## config.mk

```make
export PLATFORM = asap7
export DESIGN_NAME = pendigits_stream_frontend
export DESIGN_NICKNAME = d
export VERILOG_FILES = /design/src/rtl/pendigits_stream_frontend.sv
export SDC_FILE = /design/constraint.sdc
export NUM_CORES = 1
export LEC_CHECK = 0
export ABC_AREA = 0
export BUFFER_PORTS_ARGS = -buffer_cell BUFx2_ASAP7_75t_R
export CAP_MARGIN = 30
export CORE_AREA = 2.5 2.5 12.4 12.6
export CORNER = TC
export CTS_CLUSTER_DIAMETER = 10
export DETAILED_ROUTE_END_ITERATION = 16
export DIE_AREA = 0 0 14.9 15.1
export MAX_ROUTING_LAYER = M5
export PLACE_DENSITY = 0.85
export SLEW_MARGIN = 30
export SYNTH_ARGS = -nofsm -noshare
export SYNTH_HDL_FRONTEND = slang
export SYNTH_SLANG_ARGS = --single-unit
```

## constraint.sdc

```tcl
# times in ps, capacitances in fF
create_clock -name clk -period 572 [get_ports clk]
set_clock_uncertainty 20 [all_clocks]
set_input_delay 143 -clock clk [delete_from_list [all_inputs] [get_ports clk]]
set_output_delay 143 -clock clk [all_outputs]
set_load 5 [all_outputs]
```

## src/rtl/pendigits_stream_frontend.sv

```systemverilog
// rtl/pendigits_stream_frontend.sv - feature frame loader and result holder around a pen-digits classifier core
module pendigits_stream_frontend #(
  parameter int FEAT_CNT     = 16,
  parameter int FEAT_BITS    = 4,
  parameter int CLASS_CNT    = 10,
  parameter int INFER_CYCLES = 52
) (
  input  logic                           clk,
  input  logic                           rst,
  input  logic                           in_valid,
  output logic                           in_ready,
  input  logic [FEAT_BITS-1:0]           in_data,
  input  logic                           in_last,
  output logic [FEAT_CNT*FEAT_BITS-1:0]  features,
  input  logic [$clog2(CLASS_CNT)-1:0]   core_prediction,
  output logic                           out_valid,
  input  logic                           out_ready,
  output logic [$clog2(CLASS_CNT)-1:0]   out_class,
  output logic                           out_err
);

  localparam int IDX_W = (FEAT_CNT > 1) ? $clog2(FEAT_CNT) : 1;
  localparam int CNT_W = (INFER_CYCLES > 1) ? $clog2(INFER_CYCLES) : 1;
  localparam int CLS_W = $clog2(CLASS_CNT);
  localparam logic [IDX_W-1:0] LAST_IDX = IDX_W'(FEAT_CNT - 1);
  localparam logic [CNT_W-1:0] LAST_CNT = CNT_W'(INFER_CYCLES - 1);

  typedef enum logic [1:0] {
    LOAD  = 2'd0,
    DRAIN = 2'd1,
    RUN   = 2'd2,
    HOLD  = 2'd3
  } state_t;

  state_t                         state_q, state_d;
  logic [IDX_W-1:0]               beat_idx_q, beat_idx_d;
  logic [CNT_W-1:0]               run_cnt_q, run_cnt_d;
  logic [FEAT_CNT*FEAT_BITS-1:0]  features_q, features_d;
  logic [CLS_W-1:0]               out_class_q, out_class_d;
  logic                           err_q, err_d;
  logic                           in_hs;

  assign in_hs = in_valid & in_ready;

  always_ff @(posedge clk or negedge rst) begin
    if (!rst) begin
      state_q     <= LOAD;
      beat_idx_q  <= '0;
      run_cnt_q   <= '0;
      features_q  <= '0;
      out_class_q <= '0;
      err_q       <= 1'b0;
    end else begin
      state_q     <= state_d;
      beat_idx_q  <= beat_idx_d;
      run_cnt_q   <= run_cnt_d;
      features_q  <= features_d;
      out_class_q <= out_class_d;
      err_q       <= err_d;
    end
  end

  always_comb begin
    state_d = state_q;
    case (state_q)
      LOAD: begin
        if (in_hs) begin
          if (in_last) begin
            state_d = RUN;
          end else if (beat_idx_q == LAST_IDX) begin
            state_d = DRAIN;
          end
        end
      end
      DRAIN: begin
        if (in_hs && in_last) begin
          state_d = RUN;
        end
      end
      RUN: begin
        if (run_cnt_q == LAST_CNT) begin
          state_d = HOLD;
        end
      end
      HOLD: begin
        if (out_ready) begin
          state_d = LOAD;
        end
      end
      default: state_d = LOAD;
    endcase
  end

  // Beat index stops at the last slot; overlong frames fall through to DRAIN instead of wrapping.
  always_comb begin
    beat_idx_d  = beat_idx_q;
    run_cnt_d   = run_cnt_q;
    features_d  = features_q;
    out_class_d = out_class_q;
    err_d       = err_q;
    case (state_q)
      LOAD: begin
        if (in_hs) begin
          features_d[int'(beat_idx_q)*FEAT_BITS +: FEAT_BITS] = in_data;
          if (in_last) begin
            err_d = (beat_idx_q != LAST_IDX);
          end else if (beat_idx_q == LAST_IDX) begin
            err_d = 1'b1;
          end else begin
            beat_idx_d = beat_idx_q + IDX_W'(1);
          end
        end
      end
      RUN: begin
        if (run_cnt_q == LAST_CNT) begin
          run_cnt_d   = '0;
          out_class_d = core_prediction;
        end else begin
          run_cnt_d = run_cnt_q + CNT_W'(1);
        end
      end
      HOLD: begin
        if (out_ready) begin
          beat_idx_d = '0;
          err_d      = 1'b0;
        end
      end
      default: ;
    endcase
  end

  always_comb begin
    in_ready  = (state_q == LOAD) || (state_q == DRAIN);
    out_valid = (state_q == HOLD);
    features  = features_q;
    out_class = out_class_q;
    out_err   = err_q;
  end

endmodule

```

==> impl_results.md, run 1 <==
* Status: completed
* Crit path max-delay family: flip-flops
* RSZ-0062 raised after global routing: false
* Number of antenna cells inserted at 0
* Aggregate global-route resource usage at 8.24%
* Max-slew violations at 0
* Worst Path Arrival at 244 ps
* Maxcap violations at 0
* Share of the clock period used by the worst path at 71.1%
* Required arrival time at the worst endpoint at 409 ps
* Main combinational cell family by area after synthesis: simple AND/OR/NAND/NOR gates
* Final GP Congestion at 0.610
* Transition at the pin with the smallest max-transition slack at 115 ps
* Net count, final at 566
* Number of ports placed on the die boundary at 84
* CTS root buffer: BUFx2_ASAP7_75t_R
* Global Route M3 Usage at 13.0%
* Setup TNS at 0 ps
* Depth of the CTS H-tree at 3
* Clock power frac at 17.8%
* Int Pwr at 0.000299 W
* Number of rows created at floorplan at 36
* Post-cts hold buffer count at 0
* Number of filler cells placed in the layout at 495
* Placed standard-cell area at 68.0 µm²
* Power density over the cells at 7050 nW/µm²
* Depth of the most critical reg-to-reg path at 4
* PostCTS Resize Cnt at 0
* Warnings from Yosys at 1
* Max-slew headroom at the worst pin at 63.9%
* Leak at 55.8 nW
* Slowest stage cell on the critical path: DFFASRHQNx1_ASAP7_75t_R
* Commonest cells after routing, fill and taps aside: BUFx2_ASAP7_75t_R, DFFASRHQNx1_ASAP7_75t_R, TIEHIx1_ASAP7_75t_R
* Count of TritonRoute iterations in the first routing pass at 4
* Avg Cell Area, Syn at 0.145 µm²
* Delay of the slowest cell on the worst path at 97 ps
* DRC viols at 0
* Largest net degree at the start of global routing at 26
* Kind of critical path: register to output pin
* Die area at 225 µm²
* Total net switching power at 0.000190 W
* Post-synthesis adder-cell area fraction at 0%
* Share of power burned in combinational logic at 36.7%
* Register bit count reported by yosys at 81
* Share of the yosys chip area belonging to registers at 53.2%
* Number of setup violations in the final report at 0
* Achievable clock frequency at 2460 MHz
* Switching Fraction at 38.8%
* CP Launch Point: state_q[1]
* Count of cell instances traversed by the critical path at 2
* Postcts setup bufs at 0
* Final count of hold timing violations at 0
* Number of buffers inserted during clock tree synthesis at 9
* Violation count after the first detailed-route iteration at 103
* R2r startpoint: beat_idx_q[0]
* End of the critical path: out_valid
* CP startpoint kind: register
* Via density per instance at 6.14
* Worst reg-to-reg setup slack at 237 ps
* Clock latency of the later-clocked register in the worst-skew pair at 64 ps
* Most common flop cell mapped by yosys: DFFASRHQNx1_ASAP7_75t_R
* Share of cells above drive strength 1 at 30.3%
* Placeable core area at 95.5 µm²
* Final antenna-violating net count at 0
* Vias at 3865
* CP Max Fanout at 10
* Share of synthesized registers carrying an async set or reset at 100%
* Buffers from clock root to sink, at most at 2
* Detailed-route wire length per cell at 1.86 µm
* Worst hold margin at 35.8 ps
* Total Routed Length at 1170 µm
* Number of distinct library cells after synthesis at 29
* Final core utilization at 72.6%
* Sinks on the clock net at 81
* Wire length of the first global-routing pass at 1850 µm
* Synthesized area at 57.7 µm²
* Cell chain of the critical path: NOR2x1 > BUFx2
* Initial core utilization at 60.4%
* Vertical die dimension at 15.1 µm
* Final design area excluding fillers at 69.3 µm²
* M3 wirelength from detailed routing at 585 µm
* Routed length on M4 at 127 µm
* Port bufs at 83
* Busiest grt layer: M2
* Worst reg2reg endpoint: features[27]
* Max IR drop VDD at 2.72 mV
* Class of the tightest hold or removal check: register to register
* Flop pwr share at 45.5%
* Number of cells produced by synthesis at 398
* Clk slew on worst S/H paths at 35 ps
* Bufs and invs on worst path at 1
* Synthesized-area fraction occupied by and/or/nand/nor cells at 20.4%
* M2 usage in global routing at 13.4%
* Critical Path End Type: output pin
* XOR/XNOR share of the synthesized area at 1.39%
* Total congestion overflow after global routing at 0
* Post-route minimum period at 407 ps
* Chip Width at 14.9 µm
* Vias in the first global route at 3531
* Post-route M2 wirelength at 422 µm
* Area grow syn2layout at 20.2%
* Most common cell after layout, fill and taps aside: BUFx2_ASAP7_75t_R
* Detailed placer's ending HPWL at 928 µm
* Global Route M4 Usage at 2.73%
* Clock tree from TritonCTS: built
* Complex-gate fraction of the synthesized area at 14.7%
[logic make-up (layout without fill, tap and decap cells)]
logic type / count (synthesis) / after routing
and+or+nand+nor: 123 / 123
buffers and inverters: 104 / 183
AOI/OAI and AO/OA: 84 / 84
DFF: 81 / 81
xor gates and xnor gates: 5 / 5
other: 1 / 81
[worst register-to-register path, stage delays in order, from the launching register on]
cell	delay, ps
DFFASRHQNx1_ASAP7_75t_R	110
INVx1_ASAP7_75t_R	57
OR5x1_ASAP7_75t_R	83
NAND2x1_ASAP7_75t_R	23
OA21x2_ASAP7_75t_R	24
[synthesized netlist by cell type, drive strengths merged (2+ instances only)]
cell	instances	share of area (%)
AND2	7	1.2
AND3	11	1.7
AND4	6	1.1
AND5	2	1.0
AO21	37	5.9
AO32	3	0.66
AOI21	8	1.6
BUF	23	3.9
DFFASRHQN	81	53
INV	81	6.2
NAND2	34	5.2
NAND3	3	0.83
NOR2	38	5.8
OA21	29	5.1
OAI21	7	1.4
OR2	7	1.1
OR3	6	0.91
OR4	2	0.35
OR5	7	1.4
XNOR2	2	0.56
XOR2	3	0.83
[per-layer routing]
layer	vias up	part of all wire [%]
M6	0	0
M2	2078	36
M4	59	11
M3	255	50
M7	-	0
M5	0	3.1
M1	1473	-
[through the flow]
| step | cells | total power (W) | worst slack (ps) |
|---|---|---|---|
| 2_1_floorplan | 478 | 0.000366 | 252 |
| 3_3_place_gp | 611 | 0.000403 | 207 |
| 3_5_place_dp | 614 | 0.000408 | 203 |
| 4_1_cts | 629 | 0.000491 | 166 |
| 5_1_grt | 629 | 0.000508 | 152 |
| 6_report | 629 | 0.000489 | 165 |
[sequential cells by signal (all words and copies together), names as in the netlist]
signal,count
run_cnt_q,6
out_class,4
features,64
beat_idx_q,4
state_q,2
out_err,1
[power by group through the flow]
stage / Sequential, W / Clock (W) / Combinational [W]
finish: 0.000222 / 0.0000869 / 0.000179
global route: 0.000225 / 0.0000941 / 0.000189
CTS: 0.000222 / 0.0000879 / 0.000181
detailed placement: 0.000228 / 0 / 0.000181
global placement: 0.000227 / 0 / 0.000177
floorplan: 0.000218 / 0 / 0.000149
[worst min-delay path by stage]
stage | slack [ps] | depth (start not counted) | end | from
floorplan | 35 | 1 | features[12] | features[12]
global placement | 37 | 1 | features[14] | features[14]
detailed placement | 37 | 1 | features[13] | features[13]
CTS | 36 | 1 | features[12] | features[12]
global route | 38 | 1 | features[12] | features[12]
finish | 36 | 1 | features[13] | features[13]
[area by class of cell]
cell class	instances	area [µm²]	share of cell area (%)
inverter	81	3.56	5.13
multi-input combinational	212	21.1	30.4
timing repair buffer	87	6.98	10.1
tie	81	3.54	5.11
clock buffer	13	1.18	1.70
sequential	81	30.7	44.3
tap	72	2.10	3.03
clock inverter	2	0.146	0.210
Note: power is estimated with default switching activity, not from simulation.
==> run 2, diff against run 1 <==
--- a/config.mk
+++ b/config.mk
@@ -5,16 +5,16 @@
 export SDC_FILE = /design/constraint.sdc
 export NUM_CORES = 1
 export LEC_CHECK = 0
-export ABC_AREA = 0
+export ABC_AREA = 1
 export BUFFER_PORTS_ARGS = -buffer_cell BUFx2_ASAP7_75t_R
 export CAP_MARGIN = 30
-export CORE_AREA = 2.5 2.5 12.4 12.6
+export CORE_AREA = 2.5 2.5 13.8 14
 export CORNER = TC
 export CTS_CLUSTER_DIAMETER = 10
 export DETAILED_ROUTE_END_ITERATION = 16
-export DIE_AREA = 0 0 14.9 15.1
+export DIE_AREA = 0 0 16.3 16.5
 export MAX_ROUTING_LAYER = M5
-export PLACE_DENSITY = 0.85
+export PLACE_DENSITY = 0.77
 export SLEW_MARGIN = 30
 export SYNTH_ARGS = -nofsm -noshare
 export SYNTH_HDL_FRONTEND = slang
==> constraint.sdc (replaced) <==
# times in ps, capacitances in fF
create_clock -name clk -period 335 [get_ports clk]
set_clock_uncertainty 20 [all_clocks]
set_input_delay 83.75 -clock clk [delete_from_list [all_inputs] [get_ports clk]]
set_output_delay 83.75 -clock clk [all_outputs]
set_load 5 [all_outputs]
==> impl_results.md, run 2 <==
* Status: completed
* Commonest cells in the netlist: INVx1_ASAP7_75t_R, DFFASRHQNx1_ASAP7_75t_R, OAI21x1_ASAP7_75t_R
* Number of ports placed on the die boundary at 84 (unchanged)
* Depth of the CTS H-tree at 3 (unchanged)
* Vertical die dimension at 16.5 µm (+9.3%)
* Avg Cell Area, Syn at 0.139 µm² (-4.1%)
* Global Route M3 Usage at 12.7% (-0.39 points)
* Worst Path Arrival at 351 ps (+107 ps)
* Clock tree from TritonCTS: built
* Required arrival time at the worst endpoint at 360 ps (-49 ps)
* Net count, final at 660 (+17%)
* Violation count after the first detailed-route iteration at 126 (+22%)
* CP startpoint kind: register
* Register bit count reported by yosys at 81 (unchanged)
* Routed length on M4 at 151 µm (+19%)
* R2r startpoint: beat_idx_q[1]
* Via density per instance at 6.08 (-1.1%)
* Share of the yosys chip area belonging to registers at 47.9% (-5.3 points)
* M2 usage in global routing at 13.1% (-0.28 points)
* Synthesized-area fraction occupied by and/or/nand/nor cells at 23.0% (+2.6 points)
* Total Routed Length at 1350 µm (+15%)
* Global Route M4 Usage at 2.66% (-0.078 points)
* Number of setup violations in the final report at 0 (unchanged)
* Sinks on the clock net at 81 (unchanged)
* Worst reg-to-reg setup slack at 9 ps (-228 ps)
* Power density over the cells at 15700 nW/µm² (+120%)
* Flip-flop count of the largest register after layout at 64 (unchanged)
* Share of synthesized registers carrying an async set or reset at 100% (unchanged)
* Vias at 4461 (+15%)
* Wire length of the first global-routing pass at 2150 µm (+16%)
* Post-synthesis adder-cell area fraction at 0% (unchanged)
* Clk slew on worst S/H paths at 25 ps (-9 ps)
* Kind of critical path: register to register
* Number of antenna cells inserted at 0 (unchanged)
* Synth top area cells: DFFASRHQNx1_ASAP7_75t_R, OAI21x1_ASAP7_75t_R, INVx1_ASAP7_75t_R
* Post-route M2 wirelength at 474 µm (+12%)
* Largest net degree at the start of global routing at 31 (+19%)
* RSZ-0062 raised after global routing: false
* Clock latency of the later-clocked register in the worst-skew pair at 65 ps (about the same)
* Maxcap violations at 0 (unchanged)
* Critical Path End Type: register
* Max IR drop VDD at 6.03 mV (+120%)
* Share of cells above drive strength 1 at 24.4% (-6.0 points)
* Share of the clock period used by the worst path at 97.2%
* Post-cts hold buffer count at 0 (unchanged)
* Setup TNS at 0 ps (unchanged)
* Complex-gate fraction of the synthesized area at 19.5% (+4.8 points)
* Total congestion overflow after global routing at 0 (unchanged)
* CTS root buffer: BUFx4_ASAP7_75t_R
* Worst hold margin at 10.7 ps (-25.1 ps)
* Number of rows created at floorplan at 41 (+14%)
* Depth of the most critical reg-to-reg path at 6 (+2)
* Final GP Congestion at 0.606 (-0.62%)
* Leading cell type by number of instances after synthesis: INVx1_ASAP7_75t_R
* Max-slew headroom at the worst pin at 60.8% (-3.2 points)
* Buffers from clock root to sink, at most at 2 (unchanged)
* Leak at 56.5 nW (+1.3%)
* Final count of hold timing violations at 0 (unchanged)
* Port bufs at 83 (unchanged)
* CP Max Fanout at 10 (unchanged)
* Final antenna-violating net count at 0 (unchanged)
* Most common cell after layout, fill and taps aside: INVx1_ASAP7_75t_R
* Most common flop cell mapped by yosys: DFFASRHQNx1_ASAP7_75t_R
* Detailed-route wire length per cell at 1.84 µm (-1.1%)
* Number of distinct library cells after synthesis at 29 (unchanged)
* Initial core utilization at 51.5% (-8.8 points)
* Class of the tightest hold or removal check: input port to async pin
* DRC viols at 0 (unchanged)
* Warnings from Yosys at 1 (unchanged)
* Main combinational cell family by area after synthesis: simple AND/OR/NAND/NOR gates
* Aggregate global-route resource usage at 8.17% (-0.072 points)
* Count of TritonRoute iterations in the first routing pass at 4 (unchanged)
* Number of buffers inserted during clock tree synthesis at 9 (unchanged)
* Busiest grt layer: M2
* XOR/XNOR share of the synthesized area at 0.500% (-0.89 points)
* Top-area cell type share of the netlist area at 47.9% (-5.3 points)
* Synthesized area at 64.1 µm² (+11%)
* Area grow syn2layout at 22.8%
* Transition at the pin with the smallest max-transition slack at 126 ps (+10.1 ps)
* Number of cells produced by synthesis at 461 (+16%)
* Max-slew violations at 0 (unchanged)
* Biggest area consumer among synthesized cells: DFFASRHQNx1_ASAP7_75t_R
* M3 wirelength from detailed routing at 658 µm (+12%)
* Die area at 269 µm² (+20%)
* Total Power at 0.00124 W (+150%)
* Chip Width at 16.3 µm (+9.4%)
* Placeable core area at 124 µm² (+30%)
* Commonest cells after routing, fill and taps aside: INVx1_ASAP7_75t_R, BUFx2_ASAP7_75t_R, DFFASRHQNx1_ASAP7_75t_R, TIEHIx1_ASAP7_75t_R, OAI21x1_ASAP7_75t_R
* Detailed placer's ending HPWL at 1100 µm (+18%)
* Worst reg2reg endpoint: features[41]
* Post-route minimum period at 326 ps
* Achievable clock frequency at 3070 MHz
* Vias in the first global route at 4206 (+19%)
==> run 2: cell type report <==
cell class | instances | area [µm²]
tie | 81 | 3.54
fill | 645 | 45.6
clock buffer | 12 | 1.34
sequential | 81 | 30.7
tap | 82 | 2.39
clock inverter | 4 | 0.321
inverter | 105 | 4.81
timing repair buffer | 103 | 7.99
multi-input combinational | 266 | 27.6
==> run 2: critical path: stages, from the launching register on <==
cell and delay [ps]:
DFFASRHQNx1_ASAP7_75t_R 90, INVx3_ASAP7_75t_R 31, NAND2x1_ASAP7_75t_R 38, NOR2x1_ASAP7_75t_R 48
NAND2x2_ASAP7_75t_R 46, NAND2x1_ASAP7_75t_R 19, OAI21x1_ASAP7_75t_R 11
==> run 2: cells by family after synthesis <==
group                     count (synthesis)
and+or+nand+nor                         147
AOI/OAI and AO/OA                       117
buffers and inverters                   113
DFF                                      81
xor gates and xnor gates                  2
other                                     1
==> run 2: metrics by stage <==
stage	area, µm²	setup slack [ps]	std cells	util [%]
final	78.7	9.36	734	63.3
after global routing	78.7	1.46	734	63.3
after CTS	78.4	1.99	731	63.0
after detailed placement	76.5	1.72	713	61.5
after global placement	76.5	12.9	713	61.5
after floorplan	67.6	17.3	541	-
==> run 2: power breakdown <==
| part | total [W] | internal, W | switching [W] |
|---|---|---|---|
| logic | 0.000670 | 0.000222 | 0.000447 |
| clock network | 0.000174 | 0.0000763 | 0.0000980 |
| registers | 0.000395 | 0.000343 | 0.0000514 |
| total | 0.00124 | 0.000642 | 0.000597 |
==> run 2: per-layer routing <==
metal	part of all wire, %	vias to the layer above
M4	11	63
M6	0	0
M7	0	-
M2	35	2421
M5	5.0	0
M3	49	245
M1	-	1732
==> run 2: what timing repair did <==
| item | 4_1_cts | 5_1_grt |
|---|---|---|
| setup endpoints to repair | 1 | 19 |
| setup buffers | 2 | 3 |
| gates resized for setup | 1 | 1 |
| hold endpoints to repair | 0 | 0 |
==> run 2: how the worst max path moves through the flow <==
stage                       start      endpoint  slack, ps  cells past startpoint
finish              beat_idx_q[1]  features[41]          9                      6
detailed placement  beat_idx_q[1]  features[41]          2                      6
global placement    beat_idx_q[1]   features[4]         13                      6
global route        beat_idx_q[1]  features[40]          1                      6
CTS                 beat_idx_q[1]  features[41]          2                      6
floorplan              state_q[1]  features[40]         17                      8
==> run 3, diff against run 2 <==
--- a/config.mk
+++ b/config.mk
@@ -8,13 +8,13 @@
 export ABC_AREA = 1
 export BUFFER_PORTS_ARGS = -buffer_cell BUFx2_ASAP7_75t_R
 export CAP_MARGIN = 30
-export CORE_AREA = 2.5 2.5 13.8 14
+export CORE_AREA = 2.5 2.5 14 14.2
 export CORNER = TC
 export CTS_CLUSTER_DIAMETER = 10
 export DETAILED_ROUTE_END_ITERATION = 16
-export DIE_AREA = 0 0 16.3 16.5
+export DIE_AREA = 0 0 16.5 16.7
 export MAX_ROUTING_LAYER = M5
-export PLACE_DENSITY = 0.77
+export PLACE_DENSITY = 0.81
 export SLEW_MARGIN = 30
 export SYNTH_ARGS = -nofsm -noshare
 export SYNTH_HDL_FRONTEND = slang
==> impl_results.md, run 3 (synthesized netlist as in run 2, its figures left out) <==
* Status: completed
* PnR worst setup slack at 13.9 ps (+4.59 ps)
* Pre-CTS setup slack at 18.0 ps (+16.3 ps)
* Die area at 276 µm² (+2.5%)
* Port bufs at 83 (unchanged)
* Post-route minimum period at 321 ps (-4.59 ps)
* Vertical die dimension at 16.7 µm (+1.2%)
* Share of the clock period used by the worst path at 95.8% (-1.4 points)
* Worst Path Arrival at 217 ps (-134 ps)
* Transition at the pin with the smallest max-transition slack at 120 ps (-5.07 ps)
* Depth of the CTS H-tree at 3 (unchanged)
* Via density per instance at 6.12 (+0.64%)
* Setup TNS at 0 ps (unchanged)
* Detailed-route wire length per cell at 1.86 µm (+0.82%)
* Number of antenna cells inserted at 0 (unchanged)
* Share of cells above drive strength 1 at 23.4% (-0.94 points)
* Final antenna-violating net count at 0 (unchanged)
* R2r startpoint: state_q[0]
* Post-cts hold buffer count at 0 (unchanged)
* Maxcap violations at 0 (unchanged)
* Achievable clock frequency at 3110 MHz (+1.4%)
* Vias in the first global route at 4167 (-0.93%)
* Power density over the cells at 15600 nW/µm² (-0.88%)
* Final count of hold timing violations at 0 (unchanged)
* Worst reg-to-reg setup slack at 14 ps (+5 ps)
* Number of rows created at floorplan at 42 (+2.4%)
* Wire length of the first global-routing pass at 2160 µm (+0.37%)
* Max IR drop VDD at 3.98 mV (-34%)
* Final GP Congestion at 0.630 (+4.1%)
* Placeable core area at 130 µm² (+4.4%)
* Buffers from clock root to sink, at most at 2 (unchanged)
* Number of ports placed on the die boundary at 84 (unchanged)
* Max-slew headroom at the worst pin at 62.4% (+1.6 points)
* RSZ-0062 raised after global routing: false
* Largest net degree at the start of global routing at 32 (+3.2%)
* Most common cell after layout, fill and taps aside: INVx1_ASAP7_75t_R
* Vias at 4453 (-0.18%)
* Filler-free cell count of the finished design at 728 (-0.82%)
* Total Routed Length at 1350 µm (unchanged)
* Required arrival time at the worst endpoint at 231 ps (-129 ps)
* Max-slew violations at 0 (unchanged)
* Sinks on the clock net at 81 (unchanged)
* Dpl cells at 714 (+0.14%)
* Clk slew on worst S/H paths at 23 ps (-2 ps)
* Violation count after the first detailed-route iteration at 144 (+14%)
* Total congestion overflow after global routing at 0 (unchanged)
* Clock latency of the later-clocked register in the worst-skew pair at 64 ps (about the same)
* CTS root buffer: BUFx4_ASAP7_75t_R
* Chip Width at 16.5 µm (+1.2%)
* Critical Path End Type: output pin
* CP Launch Point: state_q[1]
* Area grow syn2layout at 21.9%
* Number of buffers inserted during clock tree synthesis at 9 (unchanged)
* Clock tree from TritonCTS: built
* Detailed placer's ending HPWL at 1110 µm (+1.4%)
* CP Max Fanout at 5 (-5)
* Final core utilization at 60.2% (-3.1 points)
* Flip-flop count of the largest register after layout at 64 (unchanged)
* Number of setup violations in the final report at 0 (unchanged)
* Net count, final at 655 (-0.76%)
* Initial core utilization at 49.4% (-2.2 points)
* Kind of critical path: register to output pin
* Count of TritonRoute iterations in the first routing pass at 3 (-1)
* Commonest cells after routing, fill and taps aside: INVx1_ASAP7_75t_R, BUFx2_ASAP7_75t_R, DFFASRHQNx1_ASAP7_75t_R, TIEHIx1_ASAP7_75t_R, OAI21x1_ASAP7_75t_R
* Class of the tightest hold or removal check: input port to async pin
* Number of filler cells placed in the layout at 698 (+8.2%)
* Leak at 55.6 nW (-1.5%)
* DRC viols at 0 (unchanged)
* CP startpoint kind: register
* Aggregate global-route resource usage at 7.99% (-0.17 points)
==> run 3: cell types whose count changed in the layout (fill, tap and decap cells not counted) <==
cell,change
BUFx10_ASAP7_75t_R,+1
BUFx2_ASAP7_75t_R,+2
INVx3_ASAP7_75t_R,-2
BUFx8_ASAP7_75t_R,-1
BUFx3_ASAP7_75t_R,-6
INVx4_ASAP7_75t_R,-2
==> run 3: repair_timing <==
| action | CTS | global route |
|---|---|---|
| gates cloned | 0 | 0 |
| resized for setup | 0 | 1 |
| setup endpoints to repair | 1 | 1 |
| hold endpoints to repair | 0 | 0 |
| setup buffers | 1 | 0 |
==> run 3: path summary, 6_finish.rpt <==
kind,end,cells past startpoint
worst max-delay path,in_ready,2
worst min-delay path,beat_idx_q[3],1
worst max register to register,features[43],8
worst min register to register,features[16],1
max in group asynchronous,features[41],2
min in group clk,out_class[1],2
==> run 3: report_power, final <==
part	total [W]	switching [W]	internal [W]
clock network	0.000165	0.0000883	0.0000766
registers	0.000397	0.0000532	0.000344
logic	0.000657	0.000444	0.000213
==> run 3: final cells by class <==
class / count / area, µm² / area share, %
inverter: 105 / 4.81 / 6.16
multi-input combinational: 266 / 27.6 / 35.4
sequential: 81 / 30.7 / 39.3
tie: 81 / 3.54 / 4.54
clock buffer: 13 / 1.44 / 1.85
tap: 84 / 2.45 / 3.14
timing repair buffer: 98 / 7.54 / 9.65
==> run 3: critical path, stage by stage, from the launching register on <==
cell and delay [ps]:
DFFASRHQNx1_ASAP7_75t_R 84, BUFx3_ASAP7_75t_R 37, BUFx2_ASAP7_75t_R 30
==> run 3: metrics by stage <==
step                total power, W  hold WS, ps  area, µm²
floorplan                 0.000925         34.2       67.6
global placement           0.00105         36.6       76.5
detailed placement         0.00106         37.3       76.5
CTS                        0.00122         11.6       78.1
global route               0.00127         11.1       78.1
finish                     0.00122         12.8       78.1
==> run 3: per-layer routing <==
layer | vias to the layer above | share of wire (%) | GRT usage, % | wire [µm]
M1 | 1719 | - | - | -
M2 | 2421 | 35 | 12.8 | 472
M3 | 254 | 50 | 12.3 | 673
M4 | 59 | 12 | 2.97 | 164
M5 | 0 | 3.0 | 1.84 | 41
M6 | 0 | 0 | - | 0
M7 | - | 0 | - | 0
